--- src/rtl/thmn_gate_array.sv ---
// thmn_gate_array: clocked functional model of CH parallel NCL THmn threshold
// gates with hysteresis, plus a DATA/NULL completion tracker and an input
// monotonicity checker.
//
// Ports:
//   clk       - sole clock, all state updates on the rising edge
//   rst_n     - synchronous active-low reset
//   x         - gate inputs, channel k uses x[k*N +: N]
//   err_clr   - clears all sticky error bits (a same-edge violation wins)
//   y         - registered gate outputs, one per channel
//   all_data  - every y bit is 1
//   all_null  - every y bit is 0
//   phase     - tracker state, 0 = waiting for DATA, 1 = waiting for NULL
//   wave_cnt  - completed DATA->NULL waves, wraps silently
//   err       - sticky per-channel monotonicity violation
module thmn_gate_array #(
  parameter int unsigned   N         = 4,
  parameter int unsigned   M         = 4,
  parameter int unsigned   CH        = 2,
  parameter bit            HYST      = 1'b1,
  parameter logic [CH-1:0] RESET_VAL = '0,
  parameter bit            CHECK_EN  = 1'b1,
  parameter int unsigned   CNT_W     = 8
) (
  input  logic              clk,
  input  logic              rst_n,
  input  logic [CH*N-1:0]   x,
  input  logic              err_clr,
  output logic [CH-1:0]     y,
  output logic              all_data,
  output logic              all_null,
  output logic              phase,
  output logic [CNT_W-1:0]  wave_cnt,
  output logic [CH-1:0]     err
);

  // Elaboration-time parameter sanity checks.
  if (M < 1 || M > N) begin : g_bad_m
    $error("thmn_gate_array: threshold M must satisfy 1 <= M <= N");
  end
  if (N < 1 || N > 16) begin : g_bad_n
    $error("thmn_gate_array: N must be in 1..16");
  end
  if (CH < 1 || CH > 32) begin : g_bad_ch
    $error("thmn_gate_array: CH must be in 1..32");
  end

  // Monotonicity checking only makes sense for hysteresis gates.
  localparam bit ChkOn = CHECK_EN && HYST;

  typedef enum logic [0:0] {
    StWaitData = 1'b0,
    StWaitNull = 1'b1
  } phase_e;

  logic [CH-1:0]    y_q, y_d;
  logic [CH-1:0]    err_q, err_d;
  logic [CH-1:0]    viol;
  logic [CH*N-1:0]  x_q;
  logic             prev_vld_q;
  phase_e           state_q, state_d;
  logic [CNT_W-1:0] wave_q, wave_d;

  function automatic int unsigned popcnt(input logic [N-1:0] v);
    int unsigned c;
    c = 0;
    for (int i = 0; i < int'(N); i++) begin
      c += 32'(v[i]);
    end
    return c;
  endfunction

  // Gate next state: set at >= M, clear at 0, otherwise hold (or plain threshold).
  always_comb begin
    y_d = y_q;
    for (int k = 0; k < int'(CH); k++) begin
      if (!HYST) begin
        y_d[k] = (popcnt(x[k*N +: N]) >= M);
      end else if (popcnt(x[k*N +: N]) >= M) begin
        y_d[k] = 1'b1;
      end else if (popcnt(x[k*N +: N]) == 0) begin
        y_d[k] = 1'b0;
      end
    end
  end

  // Checker compares against the pre-update y, so a fall on the edge y sets is legal.
  always_comb begin
    viol = '0;
    if (ChkOn && prev_vld_q) begin
      for (int k = 0; k < int'(CH); k++) begin
        if (y_q[k]) begin
          // DATA re-injected before NULL completed.
          viol[k] = |(x[k*N +: N] & ~x_q[k*N +: N]);
        end else begin
          // DATA wave retracted before completion.
          viol[k] = (|(x_q[k*N +: N] & ~x[k*N +: N])) && (|x_q[k*N +: N]);
        end
      end
    end
    err_d = (err_q & ~{CH{err_clr}}) | viol;
  end

  // Completion tracker, driven by registered y so it lags the gates by a cycle.
  always_comb begin
    state_d = state_q;
    wave_d  = wave_q;
    case (state_q)
      StWaitData: begin
        if (all_data) begin
          state_d = StWaitNull;
        end
      end
      StWaitNull: begin
        if (all_null) begin
          state_d = StWaitData;
          wave_d  = wave_q + CNT_W'(1);
        end
      end
      default: state_d = StWaitData;
    endcase
  end

  always_ff @(posedge clk) begin
    if (!rst_n) begin
      y_q        <= RESET_VAL;
      err_q      <= '0;
      x_q        <= '0;
      prev_vld_q <= 1'b0;
      state_q    <= StWaitData;
      wave_q     <= '0;
    end else begin
      y_q        <= y_d;
      err_q      <= err_d;
      x_q        <= x;
      prev_vld_q <= 1'b1;
      state_q    <= state_d;
      wave_q     <= wave_d;
    end
  end

  assign y        = y_q;
  assign all_data = &y_q;
  assign all_null = ~|y_q;
  assign phase    = (state_q == StWaitNull);
  assign wave_cnt = wave_q;
  assign err      = err_q;

endmodule

--- config.mk ---
export PLATFORM = ihp-sg13g2
export DESIGN_NAME = thmn_gate_array
export DESIGN_NICKNAME = d
export VERILOG_FILES = /design/src/rtl/thmn_gate_array.sv
export SDC_FILE = /design/constraint.sdc
export NUM_CORES = 1
export LEC_CHECK = 0
export BUFFER_PORTS_ARGS = -buffer_cell sg13g2_buf_1
export CELL_PAD_IN_SITES_DETAIL_PLACEMENT = 1
export CELL_PAD_IN_SITES_GLOBAL_PLACEMENT = 1
export CORE_UTILIZATION = 44
export CTS_BUF_LIST = sg13g2_buf_2
export DETAILED_ROUTE_END_ITERATION = 8
export GPL_TIMING_DRIVEN = 1
export MAX_ROUTING_LAYER = Metal4
export PLACE_DENSITY_LB_ADDON = 0.12
export SETUP_SLACK_MARGIN = 0.3
export SLEW_MARGIN = 20
export SYNTH_ARGS = -nofsm -noshare
export SYNTH_HDL_FRONTEND = slang
export SYNTH_SLANG_ARGS = --single-unit
--- constraint.sdc ---
create_clock -name clk -period 0.95 [get_ports clk]
set_input_delay 0.0475 -clock clk [delete_from_list [all_inputs] [get_ports clk]]
set_output_delay 0.0475 -clock clk [all_outputs]
set_load 0.03 [all_outputs]
; Yosys cells after proc, flatten, opt, wreduce, memory -nomap -nowiden
; Index checks and enable logic that the tools add are counted.
[totals]
regBits = 22
latch_bits = 0
mem_bits_rw = 0
rom_bits = 0
memories = 0
[classes]
addsub = 7
mul = 0
div = 0
order_cmp = 2
n_eq_ne = 0
shift = 0
muxes = 11
bitwise_logic = 13
reduce_logical = 16
[ops]
columns = op, count
row1 = 32-bit by 3-bit >= comparator with 1-bit output (second input constant), 2
row2 = 32-bit zero test, 2
row3 = 4-bit OR reduction, 6
row4 = 4-bit bitwise AND, 4
row5 = 4-bit inverter, 4
row6 = 1-bit 2-to-1 mux, 9
row7 = 3-bit by 1-bit adder with 4-bit output, 2
row8 = 8-bit by 1-bit adder with 8-bit output (second input constant), 1
row9 = 2-bit by 1-bit adder with 3-bit output, 2
row10 = 1-bit by 1-bit adder with 2-bit output, 2
row11 = 2-bit AND reduction, 2
row12 = 2-bit nonzero test, 2
row13 = 2-bit bitwise AND, 1
row14 = 1-bit logical AND, 2
row15 = 2-bit 2-to-1 mux, 1
row16 = 1-bit inverter, 2
row17 = 2-bit inverter, 1
row18 = 2-bit OR, 1
row19 = 1-bit case mux with 2 select lines, 1
row20 = 2-bit OR reduction, 1
row21 = 1-bit zero test, 1

; Logic depth before layout (Yosys ltp)
; Gate-level depths: netlist of run 1.
[logic_depth]
word_depth = 7
ltp_mapped = 5
ltp_nobuf = 4

; Least setup slack after synthesis of run 1
; Ideal clock, no wire load.
[synth_timing]
path_kind = register to register
from = register y_q[1] (netlist: y[1])
to = register wave_q[7] (netlist: wave_cnt[7])
arrival_time_ps = 924
t_required_ps = 826
setup_slack_ps = -98
path_stages_with_launch = 5
n_path_buf = 0
synth_period_minus_slack_ps = 1048
path_cell_list = dfrbpq_1 > nor2_2 > and4_1 > nand4_1 > a21oi_1
[synth_via]
elab_chain_cells = 3
[synth_rtl]
columns = item, line
row1 = start: declaration, 56  ; logic [CH-1:0] y_q, y_d;
row2 = start signal: assignment, 133  ; y_q <= y_d;
row3 = 2-bit OR reduction, 144  ; assign all_null = ~|y_q;
row4 = 1-bit inverter (no line), --
row5 = 2-bit AND reduction (no line), --
row6 = end signal: assignment, 138  ; wave_q <= wave_d;
row7 = end: declaration, 62  ; logic [CNT_W-1:0] wave_q, wave_d;
; No other way between the ends.
; A chain may end at the register's enable or synchronous reset.

; Worst setup path after layout of run 1
[layout_timing]
from = register state_q (netlist: phase)
to = register wave_q[7] (netlist: wave_cnt[7])
[layout_via]
elab_chain_cells = 1
[layout_rtl]
columns = item, line
row1 = start: declaration, 61  ; phase_e state_q, state_d;
row2 = start signal: assignment, 130  ; state_q <= StWaitData;
row3 = start signal: assignment, 137  ; state_q <= state_d;
row4 = 2-bit AND reduction (no line), --
; No other way between the ends.

==> results of run 1 <==
## flip-flops by register name, summed over array words and instances (netlist names)
signal,count
wave_cnt,8
x_q,8
y,2
err,2
prev_vld_q,1
phase,1
## power breakdown
part | internal, W | switching [W]
combinational | 0.000104 | 0.0000982
sequential | 0.00127 | 0.0000106
clock | 0.000132 | 0.000211
total | 0.00151 | 0.000319
## final cells by class
cell class	count	area (um^2)
clock inverter	2	10.89
fill	270	1399
timing repair buffer	47	633.2
tie	22	159.7
clock buffer	6	54.43
inverter	3	16.33
sequential	22	1094
multi-input combinational	79	827.4
## worst max-delay path by stage
stage | startpoint | endpoint | slack (ps) | cells after the start
final | phase | wave_cnt[7] | 1 | 4
after global routing | phase | wave_cnt[7] | -90 | 4
after CTS | phase | wave_cnt[7] | 80 | 4
after detailed placement | wave_cnt[1] | wave_cnt[7] | 40 | 4
after global placement | wave_cnt[1] | wave_cnt[7] | 90 | 4
after floorplan | y[1] | wave_cnt[7] | -20 | 4
## cell usage after synthesis
library cell  count  area [um^2]
buf_4             1        14.52
mux2_1            1        18.14
xor2_1            5        72.58
nand2b_1          2        18.14
inv_1             3        16.33
o21ai_1           4        36.29
a22oi_1           2        21.70
xnor2_1           2        29.03
mux2_2            1        19.96
buf_1             1        7.258
tiehi             1        7.258
nand4_1           3        32.66
nand2_1           6        43.55
nor2_2            1        10.89
dfrbpq_1         22         1078
nor2_1           10        72.58
or3_1             2        25.40
nand3_1           4        36.29
a21oi_1           2        18.14
and4_1            2        29.03
and2_1           12        108.9
nor2b_1          16        145.2
nor4_1            4        43.55
## what timing repair did
item / 4_1_cts / 5_1_grt
setup buffers: 6 / 10
gates resized for setup: 41 / 21
setup endpoints to repair: 24 / 25
hold endpoints to repair: 0 / 0
pin swaps: 11 / 6
## layer usage
layer   part of all wire, %  vias to the layer above  track usage [%]
Metal4                  4.5                        0           0.3329
Metal5                    0                        -                -
Metal3                   35                       30            6.667
Metal2                   60                      471            17.69
Metal1                    -                      497                -
## metrics by stage
stage | utilization [%] | instance area [um^2] | TNS (ps) | hold slack [ps]
floorplan | - | 2061 | -22.88 | 79.73
global route | 66.65 | 2796 | -171.1 | 23.26
global placement | 53.98 | 2264 | 0 | 234.9
detailed placement | 53.98 | 2264 | 0 | 238.8
finish | 66.65 | 2796 | 0 | 32.08
CTS | 60.90 | 2555 | 0 | 25.47
## cells in the final DEF, fill, tap and decap left out, types with 3 or more instances in the layout
cell and n:
nor2b_1 12, inv_1 5, tiehi 22, buf_16 3, nor2_1 10, nand4_1 3
dfrbpq_1 13, buf_8 10, nor2b_2 4, and2_1 11, nand3_1 4, xor2_1 5
dfrbpq_2 9, buf_2 14, buf_1 26, nand2_1 4, o21ai_1 4
## critical path, stage by stage (launching register included)
cell and delay [ps]:
dfrbpq_2 220, and4_1 190, nand4_1 170, o21ai_1 150
a21oi_1 100
## kinds of logic (layout without fill, tap and decap cells)
family,count (synthesis),after routing,share of synthesized area [%]
and+or+nand+nor,62,62,29.72
xor gates and xnor gates,7,7,5.334
buffers and inverters,5,58,2.000
other,1,22,0.3810
DFF,22,22,56.57
AOI/OAI and AO/OA,8,8,3.996
muxes,2,2,2.000
==> metrics.md, run 1 <==
| Metric | Value |
|---|---|
| Outcome | `finished clean` |
| Fin. Hold Viols | `0` |
| 1st-iter DRT viols | `between 50 and 60` |
| Fin. max-slew vios | `0` |
| Vias | `998` |
| Crit path DAT | `1020 ps` |
| CTS Buf Count | `5` |
| Drt total wl | `between 4000 and 5000 um` |
| CP endpoint kind | `flip-flop` |
| Post-synthesis sequential area ratio | `56.57%` |
| Cells on Worst Hold Path | `2` |
| Die Wd | `100.8 um` |
| Metal4 WL | `216 um` |
| Worst-path maximum fanout | `3` |
| Vias/cell | `~5.5` |
| Clock slew at reported path FFs | `80 ps` |
| Tap Count | `0` |
| Leak | `89.48 nW` |
| CTS Hold Bufs | `0` |
| Max cap viols | `0` |
| Metal2 WL | `2888 um` |
| Critical path launch point type | `flip-flop` |
| ANT nets after route | `0` |
| ANT cells | `0` |
| Period minus WS final | `about 950 ps` |
| Skew-Pair Late Insertion Delay | `200 ps` |
| Maximum vdd drop | `0.005609 V` |
| Largest net degree at the start of global routing | `9` |
| Layout area overhead | `46.76%` |
| Nets | `between 150 and 200` |
| First-pass GRT wire length | `around 6500 um` |
| Vias in the first global route | `982` |
| Total GRT Usage | `8.058%` |
| Crit Path Category | `reg2reg` |
| Power density cells | `654.6 nW/um^2` |
| Die area | `10160 um^2` |
| Max-fanout violation count | `0` |
| Power consumption | `approximately 0.0018 W` |
| Max frequency | `1.054 GHz` |
| R2r worst-path depth | `4` |
| DP HPWL | `around 2900 um` |
| Setup Skew | `11.97 ps` |
| Die Ht | `between 100 and 150 um` |
| Reg2Reg Setup Slack | `between 0.9 and 1 ps` |
| HP Class | `in2reg` |
| Pre-CTS WS | `35.35 ps` |
| Warnings, synthesis | `1` |
| I/O Buffers | `25` |
| Hold Path Origin | `x[6]` |
| DRC | `0` |
| Core Area | `4195 um^2` |
| DRT Pass-1 Iters | `4` |
| Placed cells | `157` |
| Post-Syn Instances | `107` |
| Row cnt | `17` |
| Metal3 wire length | `1669 um` |
| Synthesized flop and latch total | `22` |
| Initial Util | `45.42%` |
| Netlist cell types | `23` |
| Clock tree sinks | `22` |
| H-tree Lvls | `2` |
| CTS Buffer Depth | `2` |
| Wirelength per Cell | `26.38 um` |
| Final std cells w/o fill | `181` |
| Clock root buffer | `buf_2` |
| RR Startpoint | `phase` |
| IO Pins | `26` |
| Hold path endpoint | `x_q[6]` |
| Proportion of layout cells with a drive suffix above 1 | `25.97%` |
| Setup violators final | `0` |
| Gr ovfl total | `0` |
| Initial antenna violation count | `0` |
| Slew HR | `92.42%` |
| Worst reg2reg endpoint | `wave_cnt[7]` |
| Final cycle utilization of the critical path | `99.90%` |
| Setup ws final | `0.9828 ps` |
| RSZ-0062 raised after global routing | `yes` |
| CTS tree | `done` |
| GPL Wtd Cong | `0.5788` |
| Worst slew pin tran | `190.0 ps` |
| Avg Cell Area, Syn | `17.80 um^2` |
| Synthesized area | `1905 um^2` |
| Worst path required time | `1020 ps` |
Note: power is estimated with default switching activity, not from simulation.
==> run 2: changes to the inputs <==
--- a/config.mk
+++ b/config.mk
@@ -10,12 +10,12 @@
 export CELL_PAD_IN_SITES_GLOBAL_PLACEMENT = 1
 export CORE_UTILIZATION = 44
 export CTS_BUF_LIST = sg13g2_buf_2
+export CTS_CLUSTER_DIAMETER = 80
 export DETAILED_ROUTE_END_ITERATION = 8
 export GPL_TIMING_DRIVEN = 1
 export MAX_ROUTING_LAYER = Metal4
-export PLACE_DENSITY_LB_ADDON = 0.12
+export PLACE_DENSITY = 0.79
 export SETUP_SLACK_MARGIN = 0.3
-export SLEW_MARGIN = 20
 export SYNTH_ARGS = -nofsm -noshare
 export SYNTH_HDL_FRONTEND = slang
 export SYNTH_SLANG_ARGS = --single-unit
==> run 2 against run 1 <==
First-iteration DRC count shrank 43%. Wire length shrank 17%. Flip-flop and latch count is the same.
==> metrics.md, run 2 (synthesis results as in run 1) <==
| Metric | Value |
|---|---|
| Outcome | `finished clean (unchanged)` |
| Total GRT Usage | `7.931% (was 8.058%)` |
| CTS tree | `done (unchanged)` |
| Power consumption | `0.001781 W (was 0.001830 W)` |
| Max frequency | `1.143 GHz (was 1.054 GHz)` |
| Most frequent cells in the layout | `tiehi (22), buf_1 (19), buf_2 (14) (was buf_1 (26), tiehi (22), buf_2 (14))` |
| Worst slew pin tran | `159.0 ps (was 190.0 ps)` |
| Wirelength per Cell | `23.25 um (was 26.38 um)` |
| CP endpoint kind | `flip-flop (unchanged)` |
| Power density cells | `683.6 nW/um^2 (was 654.6 nW/um^2)` |
| ANT nets after route | `0 (unchanged)` |
| Slew HR | `93.66% (was 92.42%)` |
| CP top delay family | `simple AND/OR/NAND/NOR gates (unchanged)` |
| Critical-path top delay cell | `dfrbpq_2 (unchanged)` |
| Row cnt | `17 (unchanged)` |
| RR Startpoint | `wave_cnt[1] (was phase)` |
| DP HPWL | `2991 um (was 2916 um)` |
| CTS Hold Bufs | `0 (unchanged)` |
| GPL Wtd Cong | `0.5804 (was 0.5788)` |
| DRT Pass-1 Iters | `4 (unchanged)` |
| Net switching power | `0.0002939 W (was 0.0003194 W)` |
| Period minus WS final | `875.0 ps (was 949.0 ps)` |
| Commonest non-fill, non-tap cell in the layout | `tiehi (was buf_1)` |
| Fin. max-slew vios | `0 (unchanged)` |
| Vias/cell | `4.971 (was 5.514)` |
| Worst path max stage delay | `210 ps (was 220 ps)` |
| Clock root buffer | `buf_2 (unchanged)` |
| Vias | `845 (was 998)` |
| Cell Area, Placed | `2257 um^2 (was 2264 um^2)` |
| Clock tree sinks | `22 (unchanged)` |
| Part of the power in combinational logic | `9.3% (was 11.1%)` |
| Initial Util | `45.42% (unchanged)` |
| HP Class | `in2reg (unchanged)` |
| Core Area | `4195 um^2 (unchanged)` |
| ANT cells | `0 (unchanged)` |
| CTS Buf Count | `5 (unchanged)` |
| DRC | `0 (unchanged)` |
| Setup violators final | `0 (unchanged)` |
| Vias in the first global route | `950 (was 982)` |
| Buf/Inv on CP | `0 (unchanged)` |
| Crit-path cells | `and2_2 -> and4_1 -> nand4_1 -> a21oi_1 (was and4_1 -> nand4_1 -> o21ai_1 -> a21oi_1)` |
| Fin. Hold Viols | `0 (unchanged)` |
| Proportion of layout cells with a drive suffix above 1 | `25.88% (was 25.97%)` |
| Max cap viols | `0 (unchanged)` |
| Grt peak-use layer | `Metal2 (unchanged)` |
| Critical path launch point type | `flip-flop (unchanged)` |
| Switching Fraction | `16.50% (was 17.45%)` |
| Clock slew at reported path FFs | `70 ps (was 80 ps)` |
| Gr ovfl total | `0 (unchanged)` |
| Die Ht | `100.8 um (unchanged)` |
| Nets | `180 (was 191)` |
| 1st-iter DRT viols | `30 (was 53)` |
| CTS Buffer Depth | `2 (unchanged)` |
| Power Internal | `0.001487 W (was 0.001511 W)` |
| Worst Setup SP | `wave_cnt[1] (was phase)` |
| Die area | `10160 um^2 (unchanged)` |
| Worst path required time | `1010 ps (was 1020 ps)` |
| Metal3 usage | `6.875% (was 6.667%)` |
| Die Wd | `100.8 um (unchanged)` |
| Skew-Pair Late Insertion Delay | `190 ps (was 200 ps)` |
| RSZ-0062 raised after global routing | `yes (unchanged)` |
| H-tree Lvls | `2 (unchanged)` |
| Drt total wl | `3952 um (was 4774 um)` |
| Maximum vdd drop | `0.007030 V (was 0.005609 V)` |
| Fill cells | `286 (was 270)` |
| GRT Metal2 Usage | `17.31% (was 17.69%)` |
| Crit path DAT | `930 ps (was 1020 ps)` |
| Hold Path Origin | `x[6] (unchanged)` |
| Largest net degree at the start of global routing | `9 (unchanged)` |
| Setup Skew | `5.821 ps (was 11.97 ps)` |
| Initial antenna violation count | `0 (unchanged)` |
| Worst-path maximum fanout | `4 (was 3)` |
| Crit Path Category | `reg2reg (unchanged)` |
| Clock share of power | `18.4% (was 18.7%)` |
| Seq pwr share | `72.3% (was 70.2%)` |
| Fin area | `2605 um^2 (was 2796 um^2)` |
| Layout area overhead | `36.76% (was 46.76%)` |
| First-pass GRT wire length | `6350 um (was 6516 um)` |
| Leak | `96.22 nW (was 89.48 nW)` |
| Fin Setup TNS | `0 ps (unchanged)` |
| I/O Buffers | `25 (unchanged)` |
| Grt Metal4 use | `0% (was 0.3329%)` |
| Pre-CTS WS | `14.87 ps (was 35.35 ps)` |
| Final cycle utilization of the critical path | `92.10% (was 99.90%)` |
| Tap Count | `0 (unchanged)` |
| Final core utilization | `62.11% (was 66.65%)` |
| Max-fanout violation count | `0 (unchanged)` |
| Setup ws final | `75.01 ps (was 0.9828 ps)` |
| IO Pins | `26 (unchanged)` |
run 2: layout make-up:
class	count	area [um^2]	area share, %
Sequential cell	22	1096	42.06
Multi-Input combinational cell	79	832.8	31.96
Timing Repair Buffer	36	435.5	16.71
Tie cell	22	159.7	6.128
Clock buffer	6	54.43	2.089
Inverter	3	16.33	0.6267
Clock inverter	2	10.89	0.4178
run 2: per-layer routing:
metal / vias up / wire (um) / share of wire [%]
Metal1: 477 / - / -
Metal2: 366 / 2525 / 64
Metal3: 2 / 1405 / 36
Metal4: 0 / 21 / 0.53
Metal5: - / 0 / 0
run 2: what timing repair did:
item,in CTS,in global routing
setup buffers,5,1
pin swaps,8,5
endpoints found under the setup margin,21,26
resized for setup,31,20
run 2: path summary, 6_finish.rpt:
kind            endpoint  slack (ps)  cells past startpoint
min reg2reg       err[1]         310                      2
max          wave_cnt[7]          80                      4
min               x_q[6]          40                      2
max reg2reg  wave_cnt[7]          80                      4
run 2: power groups by stage:
stage	logic, W	registers [W]	clock network [W]
2_1_floorplan	0.0000742	0.00132	0
3_3_place_gp	0.000127	0.00131	0
3_5_place_dp	0.000131	0.00131	0
4_1_cts	0.000145	0.00129	0.000344
5_1_grt	0.000183	0.00128	0.000385
6_report	0.000166	0.00129	0.000328
run 2: metrics by stage:
step,hold WS (ps),cells
after global routing,24.52,170
after detailed placement,243.1,156
final,43.93,170
after CTS,33.12,169
after floorplan,79.73,128
after global placement,234.5,156
==> run 3: changes to the inputs <==
--- a/config.mk
+++ b/config.mk
@@ -15,6 +15,7 @@
 export GPL_TIMING_DRIVEN = 1
 export MAX_ROUTING_LAYER = Metal4
 export PLACE_DENSITY = 0.79
+export RECOVER_POWER = 100
 export SETUP_SLACK_MARGIN = 0.3
 export SYNTH_ARGS = -nofsm -noshare
 export SYNTH_HDL_FRONTEND = slang
==> run 3 against run 2 <==
Setup slack worse by 1.4 ps. Sequential share of layout area rose by 0.12 points. Largest power group unchanged. Wire length down 0.18%. Critical endpoint unchanged. First-iteration DRC count rose by 3.3%. Global-route usage is the same. Utilization fell by 0.17 points. Final cell count unchanged. Total power about the same.
==> metrics.md, run 3 (synthesis results as in run 1) <==
| Metric | Value |
|---|---|
| Die Wd | `100.8 um (unchanged)` |
| Period minus WS final | `876.4 ps (was 875.0 ps)` |
| Most frequent cells in the layout | `buf_1 (23), tiehi (22), nor2b_1 (12), dfrbpq_1 (12) (was tiehi (22), buf_1 (19), buf_2 (14))` |
| Total GRT Usage | `7.931% (unchanged)` |
| Crit-path cells | `and2_2 -> and4_1 -> nand4_1 -> a21oi_1 (unchanged)` |
| First-pass GRT wire length | `6350 um (unchanged)` |
| Drt total wl | `3945 um (was 3952 um)` |
| HP Class | `in2reg (unchanged)` |
| DP HPWL | `2991 um (unchanged)` |
| Vias | `856 (was 845)` |
| Final std cells w/o fill | `170 (unchanged)` |
| Placed cells | `156 (unchanged)` |
| Fin Hold WS | `43.08 ps (was 43.93 ps)` |
| Die Ht | `100.8 um (unchanged)` |
| Worst-path maximum fanout | `4 (unchanged)` |
| CTS Buffer Depth | `2 (unchanged)` |
| Fin area | `2598 um^2 (was 2605 um^2)` |
| Leak | `95.87 nW (was 96.22 nW)` |
| Skew-Pair Late Insertion Delay | `190 ps (about the same)` |
| Final cycle utilization of the critical path | `92.25% (was 92.10%)` |
| Max cap viols | `0 (unchanged)` |
| Clock root buffer | `buf_2 (unchanged)` |
| CTS Hold Bufs | `0 (unchanged)` |
| IO Pins | `26 (unchanged)` |
| FF+latch area | `1096 um^2 (unchanged)` |
| Power density cells | `685.7 nW/um^2 (was 683.6 nW/um^2)` |
| H-tree Lvls | `2 (unchanged)` |
| Largest net degree at the start of global routing | `9 (unchanged)` |
| Fin. Hold Viols | `0 (unchanged)` |
| Critical path launch point type | `flip-flop (unchanged)` |
| Vias/cell | `5.035 (was 4.971)` |
| I/O Buffers | `25 (unchanged)` |
| Commonest non-fill, non-tap cell in the layout | `buf_1 (was tiehi)` |
| Die area | `10160 um^2 (unchanged)` |
| Worst path max stage delay | `210 ps (about the same)` |
| Critical-path top delay cell | `dfrbpq_2 (unchanged)` |
| RSZ-0062 raised after global routing | `yes (unchanged)` |
| Row cnt | `17 (unchanged)` |
| Fin. max-slew vios | `0 (unchanged)` |
| ANT nets after route | `0 (unchanged)` |
| Power consumption | `0.001782 W (was 0.001781 W)` |
| CTS Buf Count | `5 (unchanged)` |
| Crit Path Category | `reg2reg (unchanged)` |
| Clock tree sinks | `22 (unchanged)` |
| Clock slew at reported path FFs | `70 ps (about the same)` |
| Proportion of layout cells with a drive suffix above 1 | `23.53% (was 25.88%)` |
| CTS tree | `done (unchanged)` |
| GPL Wtd Cong | `0.5804 (unchanged)` |
| Gr ovfl total | `0 (unchanged)` |
| Slew HR | `93.71% (was 93.66%)` |
| 1st-iter DRT viols | `31 (was 30)` |
| Tap Count | `0 (unchanged)` |
| Max-fanout violation count | `0 (unchanged)` |
| Fin Setup TNS | `0 ps (unchanged)` |
| Layout area overhead | `36.38% (was 36.76%)` |
| Max frequency | `1.141 GHz (was 1.143 GHz)` |
| Wirelength per Cell | `23.21 um (was 23.25 um)` |
| Initial antenna violation count | `0 (unchanged)` |
| Maximum vdd drop | `0.007045 V (was 0.007030 V)` |
| Cell Area, Placed | `2257 um^2 (unchanged)` |
| CP endpoint kind | `flip-flop (unchanged)` |
| Outcome | `finished clean (unchanged)` |
| Core Area | `4195 um^2 (unchanged)` |
| ANT cells | `0 (unchanged)` |
| Worst path required time | `1010 ps (about the same)` |
| DRT Pass-1 Iters | `4 (unchanged)` |
| Vias in the first global route | `950 (unchanged)` |
| Nets | `180 (unchanged)` |
| Multi-input gate area | `832.8 um^2 (unchanged)` |
| R2r worst-path depth | `4 (unchanged)` |
| DRC | `0 (unchanged)` |
| Initial Util | `45.42% (unchanged)` |
| Setup Skew | `5.319 ps (was 5.821 ps)` |
| Fill cells | `290 (was 286)` |
| Setup violators final | `0 (unchanged)` |
| Worst slew pin tran | `157.8 ps (was 159.0 ps)` |
| Cells on Worst Hold Path | `2 (unchanged)` |
| Crit path DAT | `940 ps (was 930 ps)` |
==> run 3: where the power goes <==
part,internal [W],switching (W)
combinational,0.0000780,0.0000872
sequential,0.00128,0.0000107
clock,0.000132,0.000197
total,0.00149,0.000295
==> run 3: cell type report <==
class                   count  share of cell area [%]
repair buffers             36                   16.48
flip-flops and latches     22                   42.18
tie cells                  22                   6.145
multi-input cells          79                   32.05
clock buffers               6                   2.095
clock inverters             2                  0.4190
inverters                   3                  0.6285
==> run 3: metal layers <==
| metal | up-vias | routed length (um) | track usage (%) |
|---|---|---|---|
| Metal1 | 477 | - | - |
| Metal5 | - | 0 | - |
| Metal2 | 377 | 2516 | 17.31 |
| Metal4 | 0 | 21 | 0 |
| Metal3 | 2 | 1407 | 6.875 |
==> run 3: final timing paths <==
kind	endpoint	from	slack, ps
setup reg to reg	wave_cnt[7]	wave_cnt[1]	70
hold / removal	x_q[6]	x[6]	40
hold reg to reg	err[1]	err[1]	310
setup / recovery	wave_cnt[7]	wave_cnt[1]	70
==> run 3: metrics by stage <==
stage | worst slack, ps | utilization [%]
6_report | 73.60 | 61.94
5_1_grt | 16.65 | 61.94
4_1_cts | 58.17 | 59.13
3_5_place_dp | 14.87 | 53.81
3_3_place_gp | 75.09 | 53.81
2_1_floorplan | -22.88 | -
==> run 3: what timing repair did <==
| action | CTS | global route |
|---|---|---|
| pin swaps | 8 | 5 |
| hold endpoints to repair | 0 | 0 |
| gates resized for setup | 31 | 20 |
| endpoints found under the setup margin | 21 | 26 |
| setup buffers | 5 | 1 |
==> run 3: worst max-delay path, delay by kind of cell, from the launching register on <==
kind / cells / cell delay (ps)
and+or+nand+nor: 3 / 450
DFF: 1 / 210
AOI/OAI and AO/OA: 1 / 90
